**config.mk**
```make
export PLATFORM = ihp-sg13g2
export DESIGN_NAME = useq_ctrl_sequencer
export DESIGN_NICKNAME = d
export VERILOG_FILES = /design/src/rtl/useq_ctrl_sequencer.sv
export SDC_FILE = /design/constraint.sdc
export NUM_CORES = 1
export LEC_CHECK = 0
export BUFFER_PORTS_ARGS = -buffer_cell sg13g2_buf_2
export CELL_PAD_IN_SITES_DETAIL_PLACEMENT = 0
export CELL_PAD_IN_SITES_GLOBAL_PLACEMENT = 2
export CORE_UTILIZATION = 31
export DETAILED_ROUTE_END_ITERATION = 10
export GPL_TIMING_DRIVEN = 0
export PLACE_DENSITY = 0.86
export SYNTH_ARGS = -nofsm -noshare
export SYNTH_HDL_FRONTEND = slang
export SYNTH_SLANG_ARGS = --single-unit
export TNS_END_PERCENT = 100
```
**constraint.sdc**
```tcl
create_clock -name clk -period 1.3 [get_ports clk]
set_input_delay 0.26 -clock clk [delete_from_list [all_inputs] [get_ports clk]]
set_output_delay 0.26 -clock clk [all_outputs]
set_load 0.01 [all_outputs]
```
**src/rtl/useq_ctrl_sequencer.sv**
```systemverilog
// Microprogram sequencer: steps an external microcode ROM one word per cycle, with
// conditional branches, a return stack, instruction fetch handshake, stall, halt and error freeze.
module useq_ctrl_sequencer #(
    parameter int INSTR_W     = 8,
    parameter int UADDR_W     = 8,
    parameter int CTRL_W      = 28,
    parameter int OPC_LSB     = 0,
    parameter int OPC_W       = 3,
    parameter int DEC_BASE    = 16,
    parameter int DEC_SHIFT   = 2,
    parameter int N_COND      = 4,
    parameter int COND_SEL_W  = 2,
    parameter int STACK_DEPTH = 4,
    parameter int RESET_ADDR  = 0
) (
    input  logic                                        clk,
    input  logic                                        rst_n,
    input  logic [INSTR_W-1:0]                          instr_i,
    input  logic                                        instr_valid_i,
    output logic                                        instr_ready_o,
    input  logic [N_COND-1:0]                           cond_i,
    input  logic                                        stall_i,
    output logic [UADDR_W-1:0]                          uaddr_o,
    input  logic [CTRL_W+3+1+COND_SEL_W+UADDR_W-1:0]    uword_i,
    output logic [CTRL_W-1:0]                           ctrl_o,
    output logic [INSTR_W-1:0]                          ir_o,
    output logic                                        eoi_o,
    output logic                                        halted_o,
    output logic                                        err_o
);

    localparam int SP_W  = $clog2(STACK_DEPTH + 1);
    localparam int IDX_W = (STACK_DEPTH > 1) ? $clog2(STACK_DEPTH) : 1;

    typedef enum logic [2:0] {
        OP_NEXT   = 3'd0,
        OP_JUMP   = 3'd1,
        OP_COND   = 3'd2,
        OP_CALL   = 3'd3,
        OP_RET    = 3'd4,
        OP_DECODE = 3'd5,
        OP_FETCH  = 3'd6,
        OP_HALT   = 3'd7
    } op_e;

    logic [UADDR_W-1:0]    upc_q, upc_d;
    logic [SP_W-1:0]       sp_q, sp_d;
    logic [INSTR_W-1:0]    ir_q, ir_d;
    logic                  halted_q, halted_d;
    logic                  err_q, err_d;
    logic [UADDR_W-1:0]    stack_q [STACK_DEPTH];

    logic [CTRL_W-1:0]     w_ctrl;
    op_e                   w_op;
    logic                  w_inv;
    logic [COND_SEL_W-1:0] w_csel;
    logic [UADDR_W-1:0]    w_target;

    logic [UADDR_W-1:0]    upc_inc;
    logic [IDX_W-1:0]      push_idx, pop_idx;
    logic [OPC_W-1:0]      opc;
    logic                  cond_bit;
    logic                  active;
    logic                  push_en;
    logic                  ready_c, eoi_c;
    logic [CTRL_W-1:0]     ctrl_c;

    assign w_ctrl   = uword_i[CTRL_W-1:0];
    assign w_op     = op_e'(uword_i[CTRL_W +: 3]);
    assign w_inv    = uword_i[CTRL_W+3];
    assign w_csel   = uword_i[CTRL_W+4 +: COND_SEL_W];
    assign w_target = uword_i[CTRL_W+4+COND_SEL_W +: UADDR_W];

    assign upc_inc  = upc_q + UADDR_W'(1);
    assign push_idx = IDX_W'(sp_q);
    assign pop_idx  = IDX_W'(sp_q - SP_W'(1));
    assign opc      = ir_q[OPC_LSB +: OPC_W];
    // Stall, halt and a stack error all freeze the sequencer identically.
    assign active   = rst_n && !stall_i && !halted_q && !err_q;

    // Selects beyond the implemented condition inputs read as 0.
    always_comb begin
        cond_bit = 1'b0;
        for (int i = 0; i < N_COND; i++) begin
            if (w_csel == COND_SEL_W'(i)) cond_bit = cond_i[i];
        end
    end

    always_comb begin
        upc_d    = upc_q;
        sp_d     = sp_q;
        ir_d     = ir_q;
        halted_d = halted_q;
        err_d    = err_q;
        push_en  = 1'b0;
        ready_c  = 1'b0;
        eoi_c    = 1'b0;
        ctrl_c   = '0;
        if (active) begin
            ctrl_c = w_ctrl;
            unique case (w_op)
                OP_NEXT: upc_d = upc_inc;
                OP_JUMP: upc_d = w_target;
                OP_COND: upc_d = (cond_bit ^ w_inv) ? w_target : upc_inc;
                OP_CALL: begin
                    if (sp_q == SP_W'(STACK_DEPTH)) begin
                        err_d = 1'b1;
                    end else begin
                        push_en = 1'b1;
                        sp_d    = sp_q + SP_W'(1);
                        upc_d   = w_target;
                    end
                end
                OP_RET: begin
                    if (sp_q == '0) begin
                        err_d = 1'b1;
                        upc_d = UADDR_W'(RESET_ADDR);
                    end else begin
                        sp_d  = sp_q - SP_W'(1);
                        upc_d = stack_q[pop_idx];
                    end
                end
                OP_DECODE: upc_d = UADDR_W'(DEC_BASE) + UADDR_W'(32'(opc) << DEC_SHIFT);
                OP_FETCH: begin
                    ready_c = 1'b1;
                    if (instr_valid_i) begin
                        eoi_c = 1'b1;
                        ir_d  = instr_i;
                        upc_d = w_target;
                    end
                end
                OP_HALT: halted_d = 1'b1;
                default: upc_d = upc_q;
            endcase
        end
    end

    always_ff @(posedge clk or negedge rst_n) begin
        if (!rst_n) begin
            upc_q    <= UADDR_W'(RESET_ADDR);
            sp_q     <= '0;
            ir_q     <= '0;
            halted_q <= 1'b0;
            err_q    <= 1'b0;
            for (int i = 0; i < STACK_DEPTH; i++) stack_q[i] <= '0;
        end else begin
            upc_q    <= upc_d;
            sp_q     <= sp_d;
            ir_q     <= ir_d;
            halted_q <= halted_d;
            err_q    <= err_d;
            if (push_en) stack_q[push_idx] <= upc_inc;
        end
    end

    assign uaddr_o       = upc_q;
    assign ctrl_o        = ctrl_c;
    assign instr_ready_o = ready_c;
    assign eoi_o         = eoi_c;
    assign ir_o          = ir_q;
    assign halted_o      = halted_q;
    assign err_o         = err_q;

endmodule

```
==> qor.csv, run 1 <==
stage,metric,value,unit
run_status,status,"finished, violations left",
run_status,failing checks,negative setup slack,
clock_network,TritonCTS clock tree,done,
pwr,internal power,3.87,mW
clock_network,CTS Hold Bufs,0,
logic_synthesis,post-synthesis instance total,293,
global_routing,largest net degree at the start of global routing,9,
logic_synthesis,complex-gate fraction of the synthesized area,5.47,%
logic_synthesis,post-synthesis sequential area ratio,47.2,%
logic_synthesis,proportion of synthesized area in mux cells,20.1,%
finish,design area,0.00754,sq mm
logic_synthesis,post-synthesis xor/xnor area fraction,2.37,%
clock_network,clock latency on the worst-skew pair,240,ps
finish,ANT cells,0,
setup_path,Critical Path End,ctrl_o[25],
pwr,Seq pwr share,59.2,%
place,GPL Wtd Cong,0.534,
pwr,NetSw,1.26,mW
clock_network,clock-pin slew on the worst setup and hold paths,60,ps
setup_path,Reg2Reg Setup Slack,-10,ps
pwr,leakage power,654,nW
sta,Rel. slew slack,90.0,%
clock_network,CTS Buf Count,9,
setup_path,Reg2Reg Launch Point,halted_o,
setup_path,kind of end point of the critical path,output pin,
sta,Worst-Margin Slew,250,ps
setup_path,worst path arrival time,1090,ps
setup_path,Crit Reg-Reg Endpoint,uaddr_o[7],
pwr,clock share of power,12.6,%
routing,Avg Vias per Cell,6.05,
logic_synthesis,Synth Cell Area,0.00551,sq mm
logic_synthesis,post-synthesis simple-gate area fraction,21.0,%
logic_synthesis,most frequent cell after synthesis,dfrbpq_1,
global_routing,antenna violations before repair,0,
place,IO buf count,104,
sta,Final Max Slew Viols,0,
routing,Residual DRC,0,
logic_synthesis,distinct cell type count after synthesis,31,
sta,max-fanout violation count,0,
routing,post-route ant nets,0,
pwr,VDD IR-drop max,0.0136,V
clock_network,Clock Tree Buf Depth,2,
pwr,combinational share of power,28.2,%
sta,Max Clock Skew,9.59,ps
routing,Total Routed Length,14900,microns
floorplan,Core Area,0.0171,sq mm
floorplan,row count,34,
floorplan,Tap Count,0,
logic_synthesis,top_reg_cell synth,dfrbpq_1,
place,DP Area,0.00662,sq mm
finish,fraction of layout cells with a size suffix above 1,36.0,%
setup_path,CP Launch Type,primary input,
clock_network,Root Buffer,buf_4,
logic_synthesis,post-synth top area share,47.2,%
sta,RSZ-0062 raised after global routing,yes,
logic_synthesis,Avg Inst Size Synth,18.8,sq um
routing,Detailed Route Iter0 Violations,243,
floorplan,num ports,106,
finish,# fillers,1015,
logic_synthesis,post-synthesis register bit count,53,
sta,"Hold Vio Cnt, Final",0,
place,DP Worst Slack,-754,ps
floorplan,die area,0.0283,sq mm
clock_network,clock sink count,53,
routing,WL/cell,31.9,microns
routing,Metal4 WL post-DR,661,microns
flow_run,maxcap violations,0,
routing,wire length on Metal3,6710,microns
logic_synthesis,Ys Warns,1,
pwr,Total Power,5.13,mW
routing,Metal2 wire length,7530,microns
pwr,Net Sw Frac,24.6,%
sta,FMAX,0.741,GHz
logic_synthesis,Syn Nets,351,
clock_network,H-tree depth,3,
floorplan,die width,168,microns
logic_synthesis,main combinational cell family by area after synthesis,simple AND/OR/NAND/NOR gates,
floorplan,Initial Utilization,32.2,%
place,post-DP HPWL,11000,microns
finish,Layout area overhead,36.9,%
routing,DR pass1 iterations,4,
sta,final period utilization,104,%
global_routing,total congestion overflow,0,
pwr,power per cell area,681,mW/mm^2
setup_path,CP Launch Point,stall_i,
sta,setup slack after layout,-49.9,ps
logic_synthesis,top post-synthesis cells by area,"dfrbpq_1, mux2_1, mux4_1",
finish,Nets,524,
min_path,worst hold-check path type,in -> reg,
logic_synthesis,most frequent cells after synthesis,"dfrbpq_1, mux2_1, and2_1",
setup_path,WP data required,1040,ps
logic_synthesis,"area leader, netlist",dfrbpq_1,
setup_path,CP Max Fanout,8,
global_routing,first-pass GRT wire length,21800,microns
global_routing,vias in the first global route,2900,
sta,Period minus WS final,1350,ps
global_routing,Tot GR Track Use,6.98,%
setup_path,Worst Reg2Reg Path Length in Cells,9,
floorplan,Die Y,168,microns
routing,Via Count,2826,
sta,Final setup viols,20,
setup_path,Crit Path Class,in -> out,
## power by group through the flow
stage	registers, mW	clock network, mW	logic (mW)
2_1_floorplan	3.03	0	0.777
3_3_place_gp	3.05	0	1.21
3_5_place_dp	3.07	0	1.27
4_1_cts	3.04	0.654	1.40
5_1_grt	3.08	0.716	1.57
6_report	3.04	0.647	1.45
## metal layers
layer / global-route usage, % / vias up / part of all wire [%]
Metal3: 11.1 / 97 / 45
Metal4: 0.482 / 0 / 4.4
Metal1: - / 1428 / -
Metal2: 17.0 / 1301 / 51
Metal5: 0 / - / 0
## what timing repair did
item / in CTS / in global routing
gates resized for setup: 58 / 16
pin swaps: 24 / 10
endpoints found under the setup margin: 81 / 74
setup buffers: 32 / 15
## worst min-delay path by stage
stage	startpoint	end	slack (ps)	cells past startpoint
6_report	instr_i[7]	ir_o[7]	210	2
5_1_grt	instr_i[7]	ir_o[7]	190	2
4_1_cts	instr_i[7]	ir_o[7]	200	2
3_5_place_dp	stack_q[0]	stack_q[0]	280	2
3_3_place_gp	stack_q[0]	stack_q[0]	270	2
2_1_floorplan	stack_q[0]	stack_q[0]	260	2
## layout make-up
type	instances	area (sq um)	area share [%]
Buffer	15	232	3.08
Timing Repair Buffer	166	1750	23.2
Multi-Input combinational cell	211	2740	36.4
Sequential cell	53	2600	34.5
Clock buffer	9	131	1.73
Inverter	10	61.7	0.818
Clock inverter	3	16.3	0.217
## kinds of logic after synthesis
| kind of cell | Yosys count |
|---|---|
| compound gates | 29 |
| xor+xnor | 9 |
| buf+inv | 29 |
| flops | 53 |
| mux | 51 |
| simple gates | 122 |
## state kept, by name, indices dropped and copies added (netlist names)
signal	cells
stack_q	32
err_o	1
uaddr_o	8
halted_o	1
sp_q	3
ir_o	8
## through the flow
stage	hold WS (ps)	utilization, %	setup TNS [ps]	instances
2_1_floorplan	262	-	0	293
3_3_place_gp	272	37.7	-65770	397
3_5_place_dp	279	38.8	-46200	421
4_1_cts	196	43.3	-2470	456
5_1_grt	186	44.1	-3010	467
6_report	206	44.1	-713	467
## worst max-delay path: stages
cell      delay (ps)
buf_2             50
nand2b_2         110
nor3_2           130
buf_2            130
buf_8             90
buf_16            70
buf_16            60
and2_1            80
buf_2             90
## cell usage in the layout, fill, tap and decap left out, drive strengths merged, types with 9 or more instances in the layout
cell type	Yosys	routed
buf	19	190
dfrbpq	53	53
mux2	42	42
and2	31	31
nand2	23	23
nor2	15	15
inv	10	13
nand3	10	10
mux4	9	9
o21ai	9	9
a21oi	9	9
nor3	9	9
(Power assumes the default switching activity.)
==> inputs of run 2 (changes only) <==
Settings changed: PLACE_DENSITY 0.86 to 0.84.
==> run 2 against run 1 <==
Net effect:
- the flow still finishes with violations (negative setup slack)
- final area fell by 0.19%
- cell count fell by 0.86%
- critical path type is now reg -> out
- via count fell by 1.7%
==> qor.csv, run 2 (synthesis results as in run 1) <==
stage,metric,value,unit
run_status,failing checks,negative setup slack,
pwr,leakage power,651,nW
global_routing,largest net degree at the start of global routing,9,
clock_network,TritonCTS clock tree,done,
clock_network,Clock Tree Buf Depth,2,
routing,post-route ant nets,0,
routing,WL/cell,31.2,microns
finish,Nets,520,
setup_path,WP data required,1040,ps
sta,Rel. slew slack,90.3,%
sta,final period utilization,105,%
floorplan,num ports,106,
global_routing,first-pass GRT wire length,21600,microns
clock_network,CTS Hold Bufs,0,
finish,most frequent cells in the layout,"buf_2, dfrbpq_1, buf_1, mux2_1, and2_1",
finish,max reg flops,32,
sta,Max Clock Skew,11.6,ps
clock_network,clock sink count,53,
routing,wire length on Metal3,6510,microns
setup_path,CP Launch Type,flop,
min_path,worst hold-check path type,in -> reg,
global_routing,antenna violations before repair,0,
routing,Via Count,2778,
setup_path,Worst Reg2Reg Path Length in Cells,7,
flow_run,maxcap violations,0,
finish,"Core Util, Final",44.0,%
finish,"commonest non-fill, non-tap cell in the layout",buf_2,
floorplan,die area,0.0283,sq mm
setup_path,Reg2Reg Launch Point,halted_o,
finish,ANT cells,0,
sta,Worst-Margin Slew,244,ps
clock_network,clock latency on the worst-skew pair,250,ps
routing,Total Routed Length,14400,microns
global_routing,total congestion overflow,0,
floorplan,row count,34,
routing,highest routed layer,Metal4,
sta,FMAX,0.732,GHz
sta,setup slack after layout,-66.8,ps
setup_path,CP Max Fanout,8,
finish,Layout area overhead,36.6,%
sta,max-fanout violation count,0,
global_routing,Tot GR Track Use,6.92,%
pwr,power per cell area,684,mW/mm^2
finish,Top reg by flops,stack_q,
finish,# fillers,1030,
setup_path,Crit Path Class,reg -> out,
global_routing,vias in the first global route,2846,
sta,Final Max Slew Viols,0,
floorplan,Core Area,0.0171,sq mm
sta,Period minus WS final,1370,ps
pwr,VDD IR-drop max,0.00691,V
floorplan,Tap Count,0,
place,post-DP HPWL,10900,microns
routing,Residual DRC,0,
floorplan,die width,168,microns
clock_network,clock-pin slew on the worst setup and hold paths,60,ps
floorplan,Die Y,168,microns
routing,Avg Vias per Cell,6.00,
sta,WHS,198,ps
sta,Final setup viols,18,
run_status,status,"finished, violations left",
sta,"Hold Vio Cnt, Final",0,
floorplan,Initial Utilization,32.2,%
routing,DR pass1 iterations,4,
clock_network,H-tree depth,3,
setup_path,CP Launch Point,halted_o,
setup_path,Critical Path End,ctrl_o[8],
place,IO buf count,104,
setup_path,kind of end point of the critical path,output pin,
routing,Detailed Route Iter0 Violations,124,
routing,Metal2 wire length,7160,microns
setup_path,Crit Reg-Reg Endpoint,uaddr_o[7],
place,GPL Wtd Cong,0.516,
routing,Metal4 WL post-DR,760,microns
clock_network,Root Buffer,buf_4,
finish,fraction of layout cells with a size suffix above 1,35.6,%
sta,RSZ-0062 raised after global routing,yes,
setup_path,worst path arrival time,1110,ps
setup_path,Reg2Reg Setup Slack,100,ps
clock_network,CTS Buf Count,9,
run 2: how the worst min path moves through the flow:
| stage | start | end | cells past startpoint |
|---|---|---|---|
| final | instr_i[6] | ir_o[6] | 2 |
| after global routing | instr_i[6] | ir_o[6] | 2 |
| after CTS | instr_i[6] | ir_o[6] | 2 |
| after detailed placement | stack_q[0] | stack_q[0] | 2 |
| after global placement | stack_q[0] | stack_q[0] | 2 |
| after floorplan | stack_q[0] | stack_q[0] | 2 |
run 2: repair_timing:
action	4_1_cts	5_1_grt
resized for setup	57	12
setup endpoints to repair	82	68
pin swaps	33	9
setup buffers	26	13
run 2: report_power, final:
| group | switching [mW] | internal (mW) |
|---|---|---|
| Sequential | 0.221 | 2.81 |
| Combinational | 0.658 | 0.821 |
| Clock | 0.370 | 0.263 |
| Total | 1.25 | 3.90 |
run 2: layout make-up:
class / count / area, sq um / share of cell area, %
Timing Repair Buffer: 162 / 1730 / 23.0
Multi-Input combinational cell: 211 / 2740 / 36.5
Sequential cell: 53 / 2600 / 34.6
Clock inverter: 3 / 16.3 / 0.217
Buffer: 15 / 245 / 3.26
Clock buffer: 9 / 131 / 1.74
Inverter: 10 / 58.1 / 0.772
run 2: worst max-delay path: stages (launching register included):
cell	delay, ps
dfrbpq_2	220
nor3_2	130
buf_2	120
buf_8	90
buf_16	70
buf_16	60
and2_1	80
buf_2	90
run 2: metrics by stage:
step                setup slack, ps  area, sq um  setup TNS [ps]  power, mW  cells
floorplan                      11.2         5510               0       3.81    293
global placement               -932         6450          -65180       4.27    397
detailed placement             -721         6620          -44200       4.34    421
CTS                           -76.2         7360           -1750       5.09    451
global route                   -156         7520           -3310       5.40    463
finish                        -66.8         7520            -909       5.15    463
run 2: routing by layer:
| layer | global-route usage, % | vias up |
|---|---|---|
| Metal3 | 11.0 | 74 |
| Metal5 | 0 | - |
| Metal4 | 0.0482 | 0 |
| Metal1 | - | 1429 |
| Metal2 | 17.4 | 1275 |
==> inputs of run 3 (changes only) <==
Settings changed: CORE_UTILIZATION 31 to 32, CTS_BUF_LIST from default to sg13g2_buf_2 sg13g2_buf_4 sg13g2_buf_8, PLACE_DENSITY 0.84 to 0.86.
==> run 3 against run 2 <==
Net effect:
- the flow now finishes without violations
- clock power is 2% higher
- sequential power hardly changed
- non-clock buffer count is 4 lower
- global-route usage is 0.15 points lower
- count of clock-buffer cells in the layout stayed put
- final area is 2.9% lower
- combinational power is 5% lower
- wire length is 2.5% lower
- largest power group unchanged
==> qor.csv, run 3 (synthesis results as in run 1) <==
stage,metric,value,unit
global_routing,total congestion overflow,0,
routing,Metal4 WL post-DR,205,microns
routing,Metal2 wire length,7610,microns
sta,FMAX,0.777,GHz
pwr,NetSw,1.24,mW
global_routing,largest net degree at the start of global routing,9,
finish,design area,0.00730,sq mm
floorplan,Initial Utilization,32.8,%
routing,DR pass1 iterations,4,
finish,Nets,516,
floorplan,die area,0.0276,sq mm
routing,Detailed Route Iter0 Violations,174,
finish,ANT cells,0,
sta,Period minus WS final,1290,ps
sta,"Hold Vio Cnt, Final",0,
place,GPL Wtd Cong,0.591,
setup_path,WP data required,1040,ps
setup_path,Crit Reg-Reg Endpoint,uaddr_o[7],
finish,"commonest non-fill, non-tap cell in the layout",buf_2,
setup_path,crit-path cells,"nor3_2, buf_8, buf_8, buf_16, and2_1, buf_2",
routing,WL/cell,30.6,microns
setup_path,Crit Path Class,reg -> out,
floorplan,Die Y,166,microns
pwr,Seq pwr share,59.7,%
setup_path,"slowest stage delay, CP",210,ps
global_routing,vias in the first global route,2783,
sta,RSZ-0062 raised after global routing,yes,
floorplan,num ports,106,
clock_network,Root Buffer,buf_4,
setup_path,kind of end point of the critical path,output pin,
finish,Non-Filler Instances,459,
setup_path,Crit path depth,6,
routing,Avg Vias per Cell,5.99,
global_routing,first-pass GRT wire length,20900,microns
setup_path,Reg2Reg Launch Point,sp_q[0],
finish,# fillers,1024,
pwr,power per cell area,695,mW/mm^2
clock_network,Clock Tree Buf Depth,2,
sta,Rel. slew slack,90.7,%
routing,wire length on Metal3,6250,microns
place,DP Area,0.00662,sq mm
floorplan,Tap Count,0,
sta,setup slack after layout,13.6,ps
routing,post-route ant nets,0,
finish,Layout area overhead,32.7,%
pwr,VDD IR-drop max,0.00489,V
place,Inst Count DP,421,
global_routing,Tot GR Track Use,6.77,%
clock_network,TritonCTS clock tree,done,
setup_path,critical path's top delay family,buffers and inverters,
clock_network,CTS Buf Count,9,
floorplan,die width,166,microns
setup_path,CP Max Fanout,8,
pwr,Total Power,5.07,mW
setup_path,CP Launch Type,flop,
setup_path,Slowest cell on crit path,dfrbpq_2,
sta,max-fanout violation count,0,
pwr,Net Sw Frac,24.5,%
setup_path,Most Frequent Cell on Critical Path,buf_8,
sta,final period utilization,99.0,%
finish,Top reg by flops,stack_q,
run_status,status,finished clean,
finish,most frequent cells in the layout,"buf_2, dfrbpq_1, mux2_1, buf_1, and2_1",
finish,"Core Util, Final",43.5,%
sta,Final setup viols,0,
clock_network,CTS Hold Bufs,0,
place,IO buf count,104,
setup_path,Reg2Reg Setup Slack,60,ps
routing,Residual DRC,0,
routing,Total Routed Length,14100,microns
pwr,combinational share of power,27.6,%
clock_network,clock sink count,53,
setup_path,buffer and inverter count on the worst path,4,
min_path,worst hold-check path type,in -> async,
place,DP Worst Slack,-640,ps
pwr,internal power,3.83,mW
clock_network,clock-pin slew on the worst setup and hold paths,60,ps
routing,Via Count,2749,
finish,max reg flops,32,
place,post-DP HPWL,10700,microns
sta,Max Clock Skew,12.1,ps
sta,Final Max Slew Viols,0,
setup_path,Critical Path End,ctrl_o[23],
clock_network,H-tree depth,3,
setup_path,CP Launch Point,err_o,
pwr,clock share of power,12.7,%
clock_network,clock latency on the worst-skew pair,250,ps
floorplan,Core Area,0.0168,sq mm
flow_run,maxcap violations,0,
setup_path,Worst Reg2Reg Path Length in Cells,7,
pwr,leakage power,637,nW
global_routing,antenna violations before repair,0,
finish,FF+latch area,0.00260,sq mm
finish,area taken by multi-input logic gates,0.00275,sq mm
finish,fraction of layout cells with a size suffix above 1,36.2,%
floorplan,row count,34,
setup_path,worst path arrival time,1030,ps
sta,Worst-Margin Slew,234,ps
## run 3: cell count changes in the layout (fill, tap and decap cells not counted), sizes merged
| cell | before | now |
|---|---|---|
| buf | 186 | 182 |
## run 3: area by class of cell
class | count | share of cell area, %
Sequential cell | 53 | 35.6
Multi-Input combinational cell | 211 | 37.6
Clock buffer | 9 | 1.79
Timing Repair Buffer | 159 | 21.6
Clock inverter | 3 | 0.224
Buffer | 14 | 2.33
Inverter | 10 | 0.795
## run 3: per-layer routing
metal | up-vias | GRT usage [%] | part of all wire, %
Metal1 | 1422 | - | -
Metal3 | 42 | 10.6 | 44
Metal4 | 0 | 0.0327 | 1.5
Metal5 | - | 0 | 0
Metal2 | 1285 | 17.2 | 54
## run 3: power by group through the flow
| stage | logic [mW] | registers [mW] | clock network [mW] |
|---|---|---|---|
| after floorplan | 0.777 | 3.03 | 0 |
| after global placement | 1.22 | 3.05 | 0 |
| after detailed placement | 1.27 | 3.07 | 0 |
| after CTS | 1.34 | 3.04 | 0.654 |
| after global routing | 1.53 | 3.07 | 0.718 |
| final | 1.40 | 3.03 | 0.644 |
## run 3: repair_timing
action | in CTS | in global routing
endpoints found under the setup margin | 80 | 71
setup buffers | 24 | 14
gates resized for setup | 32 | 24
pin swaps | 6 | 22
## run 3: how the worst min path moves through the flow
stage                           from         end  slack (ps)  depth (start not counted)
final                          rst_n     sp_q[1]         190                          1
after global routing           rst_n     sp_q[1]         180                          1
after CTS                      rst_n     sp_q[1]         190                          1
after detailed placement  stack_q[0]  stack_q[0]         280                          2
after global placement    stack_q[0]  stack_q[0]         270                          2
after floorplan           stack_q[0]  stack_q[0]         260                          2
## run 3: worst reg2reg max path, stage delays in order, from the launching register on
cell,delay (ps)
dfrbpq_1,190
buf_4,140
buf_2,140
buf_4,150
mux4_1,250
nand2_1,40
and4_1,160
a21oi_1,60
## run 3: stage by stage
stage	hold slack [ps]	setup TNS [ps]
floorplan	262	0
global placement	272	-64290
detailed placement	283	-38860
CTS	187	-61.8
global route	175	-1180
finish	192	0
